--- src/rtl/sort_actuator_scheduler.sv ---
// rtl/sort_actuator_scheduler.sv - per-channel delayed event queues driving ramped servo PWM FSMs
module sort_actuator_scheduler #(
  parameter int                    NUM_CH    = 2,
  parameter int                    CLS_W     = 2,
  parameter int                    DEPTH     = 4,
  parameter int                    TS_W      = 32,
  parameter logic [NUM_CH*32-1:0]  DELAY_VEC = {32'd500000000, 32'd262500000},
  parameter int                    HOLD_CYC  = 30000000,
  parameter int                    PERIOD    = 2500000,
  parameter int                    MIN_PULSE = 62500,
  parameter int                    TGT_PULSE = 145833,
  parameter int                    STEP      = 250
) (
  input  logic                                  clk,
  input  logic                                  rst_n,
  input  logic                                  evt_valid,
  input  logic [CLS_W-1:0]                      evt_class,
  input  logic [NUM_CH-1:0]                     manual,
  input  logic                                  clr_err,
  output logic [NUM_CH-1:0]                     pwm_out,
  output logic [NUM_CH-1:0]                     busy,
  output logic [NUM_CH*($clog2(DEPTH)+1)-1:0]   q_cnt,
  output logic [NUM_CH-1:0]                     ovf,
  output logic [NUM_CH-1:0]                     late
);

  localparam int PW = $clog2(DEPTH);
  localparam int CW = PW + 1;

  localparam logic [1:0] ST_IDLE = 2'd0;
  localparam logic [1:0] ST_MOVE = 2'd1;
  localparam logic [1:0] ST_HOLD = 2'd2;
  localparam logic [1:0] ST_RET  = 2'd3;

  localparam logic [31:0] MIN_D   = 32'(MIN_PULSE);
  localparam logic [31:0] TGT_D   = 32'(TGT_PULSE);
  localparam logic [31:0] STEP_D  = 32'(STEP);
  localparam logic [31:0] HOLD_M1 = 32'(HOLD_CYC - 1);
  localparam logic [31:0] PER_M1  = 32'(PERIOD - 1);

  logic [TS_W-1:0] ts;
  logic [31:0]     frame_cnt;
  logic            frame_start;

  assign frame_start = (frame_cnt == 32'd0);

  always_ff @(posedge clk) begin
    if (!rst_n) begin
      ts        <= '0;
      frame_cnt <= '0;
    end else begin
      ts        <= ts + TS_W'(1);
      frame_cnt <= (frame_cnt == PER_M1) ? 32'd0 : frame_cnt + 32'd1;
    end
  end

  for (genvar i = 0; i < NUM_CH; i++) begin : g_ch
    localparam logic [TS_W-1:0] DLY = TS_W'(DELAY_VEC[i*32 +: 32]);

    logic [TS_W-1:0] mem [DEPTH];
    logic [PW-1:0]   wr_ptr, rd_ptr;
    logic [CW-1:0]   cnt;
    logic [1:0]      state;
    logic [31:0]     duty, hold_cnt;
    logic [TS_W-1:0] age;
    logic            mature_q, push, pop, full, empty, wr_en;
    logic            pwm_q, ovf_q, late_q;

    assign push  = evt_valid && (evt_class == CLS_W'(i + 1));
    assign full  = (cnt == CW'(DEPTH));
    assign empty = (cnt == '0);
    assign pop   = (state == ST_IDLE) && mature_q;
    assign wr_en = push && (!full || pop);
    assign age   = ts - mem[rd_ptr];

    always_ff @(posedge clk) begin
      if (wr_en) mem[wr_ptr] <= ts + DLY;
    end

    // Maturity is registered and forced low on a pop so the next head is judged fresh.
    always_ff @(posedge clk) begin
      if (!rst_n) begin
        wr_ptr   <= '0;
        rd_ptr   <= '0;
        cnt      <= '0;
        mature_q <= 1'b0;
        ovf_q    <= 1'b0;
        late_q   <= 1'b0;
      end else begin
        if (wr_en) wr_ptr <= wr_ptr + PW'(1);
        if (pop)   rd_ptr <= rd_ptr + PW'(1);
        case ({wr_en, pop})
          2'b10:   cnt <= cnt + CW'(1);
          2'b01:   cnt <= cnt - CW'(1);
          default: cnt <= cnt;
        endcase
        mature_q <= !pop && !empty && !age[TS_W-1];
        ovf_q    <= (push && full && !pop) || (ovf_q && !clr_err);
        late_q   <= (mature_q && state != ST_IDLE) || (late_q && !clr_err);
      end
    end

    always_ff @(posedge clk) begin
      if (!rst_n) begin
        state    <= ST_IDLE;
        duty     <= MIN_D;
        hold_cnt <= '0;
        pwm_q    <= 1'b0;
      end else begin
        pwm_q <= (frame_cnt < duty);
        case (state)
          ST_IDLE: begin
            duty <= MIN_D;
            if (mature_q || manual[i]) state <= ST_MOVE;
          end
          ST_MOVE: begin
            if (duty == TGT_D) begin
              state    <= ST_HOLD;
              hold_cnt <= '0;
            end else if (frame_start) begin
              duty <= (duty + STEP_D >= TGT_D) ? TGT_D : duty + STEP_D;
            end
          end
          ST_HOLD: begin
            if (hold_cnt == HOLD_M1) state <= ST_RET;
            else hold_cnt <= hold_cnt + 32'd1;
          end
          default: begin
            if (duty == MIN_D) state <= ST_IDLE;
            else if (frame_start) duty <= (duty < MIN_D + STEP_D) ? MIN_D : duty - STEP_D;
          end
        endcase
      end
    end

    assign pwm_out[i]          = pwm_q;
    assign busy[i]             = (state != ST_IDLE);
    assign q_cnt[i*CW +: CW]   = cnt;
    assign ovf[i]              = ovf_q;
    assign late[i]             = late_q;
  end

endmodule

--- config.mk ---
export PLATFORM = ihp-sg13g2
export DESIGN_NAME = sort_actuator_scheduler
export DESIGN_NICKNAME = d
export VERILOG_FILES = /design/src/rtl/sort_actuator_scheduler.sv
export SDC_FILE = /design/constraint.sdc
export NUM_CORES = 1
export LEC_CHECK = 0
export CELL_PAD_IN_SITES_DETAIL_PLACEMENT = 0
export CELL_PAD_IN_SITES_GLOBAL_PLACEMENT = 1
export CORE_MARGIN = 25
export CORE_UTILIZATION = 35
export DETAILED_ROUTE_END_ITERATION = 8
export DONT_BUFFER_PORTS = 1
export PLACE_DENSITY_LB_ADDON = 0.1
export SYNTH_ARGS = -nofsm -noshare
export SYNTH_HDL_FRONTEND = slang
export SYNTH_SLANG_ARGS = --single-unit
--- constraint.sdc ---
create_clock -name clk -period 2.2 [get_ports clk]
set_clock_uncertainty 0.1 [all_clocks]
set_input_delay 0.66 -clock clk [delete_from_list [all_inputs] [get_ports clk]]
set_output_delay 0.66 -clock clk [all_outputs]
set_load 0.01 [all_outputs]
==> metrics.txt, run 1 <==
routed len/inst=28.43 um; Max-cap violations=0; GRT overflow=0; hold_buf cts=0; VDD IR max=11.57 mV; drt initial violations=1055; register area share after synthesis=45.21%; worst-skew pair later-pin latency=330 ps; unrepaired setup endpoints after global routing=true; max-fanout violation count=1; Via density=5.978; commonest non-fill, non-tap cell in the layout=tiehi; Crit Path Category=reg -> reg; Worst R2R Path Depth=12; NumNets Final=3802; Tapcells=0; Synth cell types=39; Finished Layout Cells=3797; fin crit period=2057 ps; simple-gate share of the synthesized area=21.07%; Hold Violations, Final=0; TNS Setup=0 ps; first-pass GRT wire length=166100 um; Starting Density=35.33%; vias in the first global route=23395; WHS Path Cells=2; Longest Clk Path Bufs=3; initial antenna violation count=0; # port buffers=0; fraction of layout cells with a size suffix above 1=6.795%; largest area contributor in the netlist=dfrbpq_1; PwrDens=363.6 nW/um2; ant diodes=0; Seq cells post-synth=478; final hold slack=182.1 ps; largest family of logic cells by synthesized area=simple AND/OR/NAND/NOR gates; Compound-Gate Fraction of Synth Area=10.17%; Sink Count=478; syn avg cell area=16.41 um2; Reg clk slew, reported paths=20 ps; leakage=5723 nW; CP required=2310 ps; DIE AREA=189000 um2; drt drc=0; CP Data Arrival Time=2170 ps; number of cell rows=101; mux contribution to synthesized area=9.650%; largest cells by area after synthesis=dfrbpq_1 (45%), mux2_1 (4.9%), mux4_1 (4.8%), nor2_1 (4.5%), o21ai_1 (4.4%); DRT antenna net count=0; Most used DFF post-synth=dfrbpq_1; Overall Power=21.72 mW; area of the mapped netlist=51800 um2; die width=434.7 um; total track usage=7.386%; max-slew violation count=0; crit path max fanout=8; Slew HR=82.12%; io pins=22; failing checks=max-fanout violations; largest net degree at the start of global routing=35; vias after detailed routing=22699; Placer Congestion=0.4722; worst slew pin tran=448.3 ps; Yosys top cell area share=45.21%; post-place setup slack=-144.4 ps; Setup crit end kind=flip-flop; Syn Inst Count=3156; Final WS setup=143.0 ps; final setup fails=0; final worst-path cycle share=93.50%; FMAX=0.4862 GHz; final WL=107900 um; Hold WC Path Type=reg -> reg; H-tree lvl count=4; CTS root buffer=buf_16; Syn. warnings=1; xor/xnor share of the synthesized area=5.521%; drt pass-1 iters=5; CTS tree=done; core box area=146600 um2; most frequent cells in the layout=tiehi (478), dfrbpq_1 (475), buf_1 (347), nor2_1 (321), nand2_1 (266); area grow syn2layout=15.33%; die extent in y=434.7 um; TritonCTS Buffers=77; HPWL Detailed=84400 um; Placed Cells incl. Taps=3693; Worst setup SP type=flip-flop; outcome=finished with violations
## through the flow
stage	util [%]	cell area (um2)
finish	40.75	59740
global route	40.75	59740
CTS	40.53	59420
detailed placement	38.01	55730
global placement	38.01	55730
floorplan	-	55260
## power by group
part	switching, mW	internal [mW]
clock network	2.79	5.35
registers	0.176	12.2
logic	0.663	0.505
## synth_stat cells (83+ instances only)
| cell | number |
|---|---|
| a21oi_1 | 164 |
| buf_1 | 218 |
| buf_2 | 102 |
| dfrbpq_1 | 478 |
| inv_1 | 111 |
| mux2_1 | 139 |
| nand2_1 | 266 |
| nand2b_1 | 94 |
| nand3_1 | 115 |
| nand4_1 | 83 |
| nor2_1 | 322 |
| o21ai_1 | 251 |
| xnor2_1 | 142 |
## worst paths after layout
check	from	endpoint	slack, ps
setup / recovery	flip-flop	g_ch[1].mature_q	140
hold / removal	g_ch[0].mem[3][11]	g_ch[0].mem[3][11]	180
setup reg to reg	flip-flop	g_ch[1].mature_q	140
hold reg to reg	g_ch[0].mem[3][11]	g_ch[0].mem[3][11]	180
## state kept, by name, summed over array words and instances (netlist names), named ones only
name and count:
g_ch.mature_q 2, g_ch.wr_ptr 4, g_ch.state 4, g_ch.rd_ptr 4, g_ch.hold_cnt 64, ts 32, g_ch.late_q 2, g_ch.cnt 6
g_ch.pwm_q 2, g_ch.mem 256, g_ch.ovf_q 2, frame_cnt 32, g_ch.duty 64
## routing by layer
layer | wire (um) | GRT usage, % | part of all wire (%)
Metal2 | 58950 | 18.29 | 55
Metal4 | 2074 | 0.08560 | 1.9
Metal5 | 0 | 0 | 0
Metal3 | 46910 | 11.78 | 43
## worst max-delay path: stages (launching register included)
cell and delay (ps):
dfrbpq_1 210, buf_8 110, buf_8 110, mux4_1 290, a221oi_1 180, o21ai_1 130, nand3_1 80, nor3_1 40
or4_1 250, buf_1 100, nand3b_1 40, nand4_1 140, mux2_1 160
## cell type report
type                    count  area (um2)
inverters                 115       635.0
clock buffers              81        3674
flip-flops and latches    478       23420
clock inverters             1       7.258
fillers                  9086       86860
repair buffers            470        4398
tie cells                 478        3469
multi-input cells        2174       24140
## repair_timing
item | CTS | global route
endpoints found under the setup margin | 31 | 117
pin swaps | 0 | 33
resized for setup | 1 | 24
setup buffers | 0 | 22
## cells by family after synthesis
| kind of cell | Yosys count |
|---|---|
| AOI/OAI and AO/OA | 534 |
| xor gates and xnor gates | 197 |
| buffers and inverters | 503 |
| DFF | 478 |
| muxes | 204 |
| other | 1 |
| and+or+nand+nor | 1239 |
Note: power is estimated with default switching activity, not from simulation.
==> run 2, diff against run 1 <==
--- a/config.mk
+++ b/config.mk
@@ -9,6 +9,7 @@
 export CELL_PAD_IN_SITES_GLOBAL_PLACEMENT = 1
 export CORE_MARGIN = 25
 export CORE_UTILIZATION = 35
+export CTS_BUF_LIST = sg13g2_buf_8
 export DETAILED_ROUTE_END_ITERATION = 8
 export DONT_BUFFER_PORTS = 1
 export PLACE_DENSITY_LB_ADDON = 0.1
==> metrics.txt, run 2 (same netlist as run 1, synthesis figures left out) <==
max-fanout violation count=1 (unchanged); fillers=9217 (+1.4%); final setup fails=0 (unchanged); Placer Congestion=0.4722 (unchanged); final WL=107900 um (about the same); GRT overflow=0 (unchanged); most frequent cells in the layout=tiehi (478), dfrbpq_1 (474), buf_1 (345), nor2_1 (320), nand2_1 (265); fin crit period=2092 ps (+35.50 ps); R2R Path End=ts[29]; worst-skew pair later-pin latency=390 ps (+60 ps); sw frac=17.18% (+0.45 points); failing checks=max-fanout violations; Top reg by flops=g_ch.mem; CP required=2340 ps (+30 ps); CTS tree=done; Worst setup SP type=flip-flop; Tapcells=0 (unchanged); die extent in y=434.7 um (unchanged); flop2flop setup slack=110 ps (-40 ps); final instance area=58050 um2 (-2.8%); routed wire length on Metal3=46950 um (+0.10%); NumNets Final=3801 (-0.026%); io pins=22 (unchanged); Setup crit end kind=flip-flop; Hold Violations, Final=0 (unchanged); Via density=5.975 (about the same); unrepaired setup endpoints after global routing=true; DIE AREA=189000 um2 (unchanged); Longest Clk Path Bufs=3 (unchanged); DRT antenna net count=0 (unchanged); max-slew violation count=0 (unchanged); total track usage=7.399% (+0.013 points); fraction of layout cells with a size suffix above 1=6.946% (+0.15 points); max reg flops=256 (unchanged); hold worst-path end=g_ch[1].mem[3][9]; core box area=146600 um2 (unchanged); FMAX=0.4779 GHz (-1.7%); Top Registers=g_ch.mem (256), g_ch.duty (64), g_ch.hold_cnt (64); WHS Path Cells=2 (unchanged); CTS root buffer=buf_8; logic gate share of total power=6.3% (+0.9 points); switching power=3.208 mW (-12%); drt pass-1 iters=5 (unchanged); first-pass GRT wire length=166100 um (unchanged); H-tree lvl count=4 (unchanged); outcome=finished with violations; vias in the first global route=23438 (+0.18%); worst slew pin tran=438.0 ps (-10.28 ps); HPWL Detailed=84400 um (unchanged); largest net degree at the start of global routing=35 (unchanged); vias after detailed routing=22712 (+0.057%); number of cell rows=101 (unchanged); routed len/inst=28.39 um (-0.12%); Clk network pwr share=27.5% (-10 points); VDD IR max=13.92 mV (+20%); hold_sp=g_ch[1].mem[3][9]; CP Data Arrival Time=2230 ps (+60 ps); # port buffers=0 (unchanged); Cell Area, Placed=55730 um2 (unchanged); Overall Power=18.67 mW (-14%); TritonCTS Buffers=78 (+1.3%); drt drc=0 (unchanged); Core Util, Final=39.59% (-1.2 points); Max-cap violations=0 (unchanged); leakage=5775 nW (+0.91%); Int Pwr=15.46 mW (-15%); PwrDens=321.7 nW/um2 (-12%); Sink Count=478 (unchanged); Worst R2R Path Depth=11 (-1); Metal2 WL=59170 um (+0.37%); final worst-path cycle share=95.11% (+1.6 points); Hold WC Path Type=reg -> reg; Slew HR=82.53% (+0.41 points); crit path max fanout=5 (-3); wire length on Metal4=1788 um (-14%); drt initial violations=984 (-6.7%); area grow syn2layout=12.06%; commonest non-fill, non-tap cell in the layout=tiehi; reg2reg start=ts[2]; die width=434.7 um (unchanged); Crit Path Category=reg -> reg; Reg power frac=66.3% (+9.2 points); Reg clk slew, reported paths=40 ps (+20 ps); initial antenna violation count=0 (unchanged); Starting Density=35.33% (unchanged); ant diodes=0 (unchanged)
[run 2: worst max-delay path: stages (launching register included)]
cell	delay, ps
dfrbpq_1	180
and4_1	190
and4_2	220
and4_2	210
nand4_1	160
buf_4	130
nor3_2	80
and4_1	210
nand4_1	150
buf_4	130
nand3b_1	110
a21oi_1	90
[run 2: how the worst max path moves through the flow]
stage / startpoint / depth (start not counted) / slack (ps) / endpoint
floorplan: ts[3] / 16 / 10 / ts[29]
global route: ts[2] / 11 / -10 / ts[29]
CTS: flip-flop / 12 / 4 / g_ch[0].mature_q
global placement: frame_cnt[10] / 11 / -210 / g_ch[1].duty[30]
detailed placement: frame_cnt[10] / 11 / -140 / g_ch[1].duty[30]
finish: ts[2] / 11 / 110 / ts[29]
[run 2: power groups by stage]
stage               Clock (mW)  Sequential (mW)  Combinational (mW)
global route              5.63             12.4                1.31
finish                    5.13             12.4                1.17
detailed placement           0             12.5                1.14
global placement             0             12.5                1.13
CTS                       5.27             12.4                1.15
floorplan                    0             12.4               0.898
[run 2: metrics by stage]
stage | cells | TNS [ps] | hold WS (ps) | setup slack (ps)
detailed placement | 3693 | -1975 | 175.2 | -144.4
finish | 3801 | 0 | 183.1 | 107.5
global placement | 3693 | -5762 | 171.3 | -205.2
CTS | 3781 | 0 | 184.8 | 3.939
global route | 3801 | -13.06 | 203.1 | -10.24
floorplan | 3633 | 0 | 162.2 | 12.67
[run 2: area by class of cell]
type | instances | area, um2 | area share [%]
Inverter | 115 | 635.0 | 1.094
Tie cell | 478 | 3469 | 5.976
Clock buffer | 82 | 1934 | 3.332
Multi-Input combinational cell | 2174 | 24160 | 41.62
Sequential cell | 478 | 23420 | 40.35
Clock inverter | 6 | 34.47 | 0.05939
Timing Repair Buffer | 468 | 4389 | 7.561
[run 2: timing repair]
action	4_1_cts	5_1_grt
setup buffers	0	20
gates resized for setup	1	30
pin swaps	0	27
endpoints found under the setup margin	46	115
hold buffers	0	0
[run 2: routing by layer]
layer | vias to the layer above | track usage, % | part of all wire [%]
Metal2 | 10374 | 18.31 | 55
Metal4 | 0 | 0.04390 | 1.7
Metal5 | - | 0 | 0
Metal3 | 327 | 11.85 | 44
Metal1 | 12011 | - | -
==> run 3, diff against run 2 <==
--- a/config.mk
+++ b/config.mk
@@ -5,14 +5,16 @@
 export SDC_FILE = /design/constraint.sdc
 export NUM_CORES = 1
 export LEC_CHECK = 0
+export ABC_AREA = 1
 export CELL_PAD_IN_SITES_DETAIL_PLACEMENT = 0
 export CELL_PAD_IN_SITES_GLOBAL_PLACEMENT = 1
 export CORE_MARGIN = 25
 export CORE_UTILIZATION = 35
 export CTS_BUF_LIST = sg13g2_buf_8
+export CTS_CLUSTER_SIZE = 5
 export DETAILED_ROUTE_END_ITERATION = 8
 export DONT_BUFFER_PORTS = 1
-export PLACE_DENSITY_LB_ADDON = 0.1
+export PLACE_DENSITY = 0.66
 export SYNTH_ARGS = -nofsm -noshare
 export SYNTH_HDL_FRONTEND = slang
 export SYNTH_SLANG_ARGS = --single-unit
==> metrics.txt, run 3 <==
fin crit period=2228 ps (+135.5 ps); Tapcells=0 (unchanged); Starting Density=35.47% (+0.14 points); family with the most delay on the worst path=simple AND/OR/NAND/NOR gates; final setup fails=3 (+3); NumNets Final=4581 (+21%); syn avg cell area=14.06 um2 (-14%); drt drc=0 (unchanged); commonest non-fill, non-tap cell in the layout=buf_1; failing checks=max-fanout violations, negative setup slack; max-slew violation count=0 (unchanged); Worst setup SP type=flip-flop; largest area contributor in the netlist=dfrbpq_1; GRT overflow=0 (unchanged); drt pass-1 iters=4 (-1); final worst-path cycle share=101.3% (+6.2 points); die width=428.8 um (-1.4%); initial antenna violation count=0 (unchanged); worst slew pin tran=313.7 ps (-124.3 ps); die extent in y=428.8 um (-1.4%); Yosys top cell area share=46.64% (+1.4 points); CP Data Arrival Time=2390 ps (+160 ps); Seq cells post-synth=478 (unchanged); first-pass GRT wire length=162000 um (-2.4%); slowest CP cell=dfrbpq_2; worst-skew pair later-pin latency=390 ps (about the same); largest cells by area after synthesis=dfrbpq_1 (47%), a21oi_1 (6.7%), nand2_1 (6.7%), nor2_1 (6.0%), o21ai_1 (5.6%); Int Pwr=17.28 mW (+12%); logic gate share of total power=11.0% (+4.7 points); fillers=8968 (-2.7%); Finished Layout Cells=4572 (+20%); Crit Path Category=reg -> reg; post-place setup slack=-98.62 ps (+45.77 ps); most frequent cells in the layout=buf_1 (523), tiehi (478), dfrbpq_1 (460), inv_1 (400), nand2_1 (393); total track usage=7.273% (-0.13 points); final instance area=61080 um2 (+5.2%); max-fanout violation count=1 (unchanged); DRT antenna net count=0 (unchanged); Final WS setup=-27.99 ps (-135.5 ps); TNS Setup=-43.15 ps (-43.15 ps); drt initial violations=910 (-7.5%); Placer Congestion=0.4627 (-2.0%); Buf+Inv Stages, Crit Path=3 (+1); Slew HR=87.49% (+5.0 points); PwrDens=352.6 nW/um2 (+9.6%); Sink Count=478 (unchanged); crit path max fanout=5 (unchanged); # port buffers=0 (unchanged); area grow syn2layout=21.64%; io pins=22 (unchanged); CTS tree=done; Syn. warnings=1 (unchanged); CP required=2360 ps (+20 ps); area of the mapped netlist=50210 um2 (-3.1%); CTS root buffer=buf_8; Reg clk slew, reported paths=30 ps (about the same); Most used DFF post-synth=dfrbpq_1; Reg power frac=59.6% (-6.7 points); FMAX=0.4488 GHz (-6.1%); outcome=finished with violations; count leader, synth=dfrbpq_1; Commonest cells post-synth=dfrbpq_1 (478), nand2_1 (463), inv_1 (423); Max-cap violations=0 (unchanged); switching power=4.251 mW (+32%); Synth cell types=36 (-7.7%); routed len/inst=22.99 um (-19%); unrepaired setup endpoints after global routing=true; Top reg by flops=g_ch.mem; Overall Power=21.53 mW (+15%); Cell Area, Placed=56320 um2 (+1.1%); cells along the critical path=a21oi_2 > nand3_1 > nor2_2 > nor2_2 > nand2_2 > nor2_2 > nand2_2 > inv_2 > nand3_1 > nor2_2 > nand3_1 > buf_4 > nor2_2 > and3_1 > o21ai_1 > nor3_1 > buf_2 > nand2_2 > o21ai_1 > nand2_1; vias in the first global route=25483 (+8.7%); Syn Inst Count=3571 (+13%); slowest stage delay, CP=200 ps (-20 ps); number of cell rows=99 (-2.0%); Longest Clk Path Bufs=3 (unchanged); Clk network pwr share=29.4% (+1.9 points); Via density=5.446 (-8.9%); fraction of layout cells with a size suffix above 1=13.36% (+6.4 points); core box area=141500 um2 (-3.5%); max reg flops=256 (unchanged); ant diodes=0 (unchanged); final WL=105100 um (-2.6%); Top Registers=g_ch.mem (256), g_ch.duty (64), g_ch.hold_cnt (64); Hold WC Path Type=reg -> reg; largest net degree at the start of global routing=30 (-14%); final hold slack=189.3 ps (+6.169 ps); sw frac=19.74% (+2.6 points); Setup crit end kind=flip-flop; hold_buf cts=0 (unchanged); CP dominant cell by count=nor2_2; Hold Violations, Final=0 (unchanged); register area share after synthesis=46.64% (+1.4 points); leakage=5260 nW (-8.9%); VDD IR max=12.55 mV (-9.8%); H-tree lvl count=4 (unchanged); DIE AREA=183800 um2 (-2.7%); vias after detailed routing=24897 (+9.6%); TritonCTS Buffers=113 (+45%); HPWL Detailed=80750 um (-4.3%); Placed Cells incl. Taps=4353 (+18%); Core Util, Final=43.15% (+3.6 points)
[run 3: changes by cell type in the layout (fill, tap and decap cells not counted), moves of 56 or more]
cell / before / now
mux2_1: 139 / 69
nand2_1: 265 / 393
nor3_1: 72 / 128
buf_1: 345 / 523
a21oi_1: 162 / 347
nand2b_1: 94 / 37
nor2_2: 11 / 74
mux4_1: 65 / 0
xnor2_1: 142 / 80
nand2_2: 1 / 97
o21ai_1: 251 / 308
inv_1: 115 / 400
[run 3: timing repair]
action | CTS | global route
hold endpoints to repair | 0 | 0
resized for setup | 15 | 294
setup buffers | 18 | 95
pin swaps | 9 | 85
setup endpoints to repair | 29 | 150
[run 3: logic make-up (layout without fill, tap and decap cells)]
| logic type | after synthesis | count (layout) | synth area share [%] |
|---|---|---|---|
| buffers and inverters | 727 | 1251 | 9.844 |
| XOR/XNOR | 85 | 85 | 2.457 |
| multiplexers | 69 | 69 | 2.493 |
| flip-flops | 478 | 478 | 46.64 |
| AO/OA/AOI/OAI | 809 | 809 | 15.47 |
| AND/OR/NAND/NOR | 1402 | 1402 | 23.08 |
| other | 1 | 478 | 0.01445 |
[run 3: area by class of cell]
| type | instances | area [um2] | area share (%) |
|---|---|---|---|
| clock inverter | 1 | 7.258 | 0.01188 |
| tie | 478 | 3469 | 5.680 |
| timing repair buffer | 697 | 6225 | 10.19 |
| multi-input combinational | 2365 | 22750 | 37.25 |
| clock buffer | 113 | 2665 | 4.364 |
| sequential | 478 | 23450 | 38.39 |
| inverter | 440 | 2508 | 4.106 |
[run 3: final timing paths]
check                                          to               from  cells after the start  slack (ps)
worst max-delay path              g_ch[1].duty[5]    g_ch[1].duty[2]                     20         -30
worst min-delay path            g_ch[0].mem[2][4]  g_ch[0].mem[2][4]                      2         190
worst max register to register    g_ch[1].duty[5]    g_ch[1].duty[2]                     20         -30
worst min register to register  g_ch[0].mem[2][4]  g_ch[0].mem[2][4]                      2         190
[run 3: worst reg2reg max path, stage delays in order, from the launching register on]
cell      delay (ps)
dfrbpq_2         200
a21oi_2           70
nand3_1           70
nor2_2            50
nor2_2            70
nand2_2           60
nor2_2            80
nand2_2           60
inv_2             30
nand3_1          120
nor2_2           100
nand3_1           80
buf_4            110
nor2_2            80
and3_1           130
o21ai_1           80
nor3_1           110
buf_2            120
nand2_2          120
o21ai_1          180
nand2_1           90
[run 3: power by group through the flow]
stage                     combinational (mW)  clock (mW)  sequential, mW
final                                   2.38        6.33            12.8
after global routing                    2.66        6.82            12.9
after CTS                               2.20        6.44            12.8
after detailed placement                2.17           0            12.9
after global placement                  2.17           0            12.9
after floorplan                         1.60           0            12.8
[run 3: per-layer routing]
layer / routed length (um) / global-route usage, % / up-vias
Metal3: 49090 / 12.88 / 299
Metal2: 54240 / 16.46 / 10968
Metal5: 15 / 0 / -
Metal1: - / - / 13628
Metal4: 1747 / 0.04755 / 2
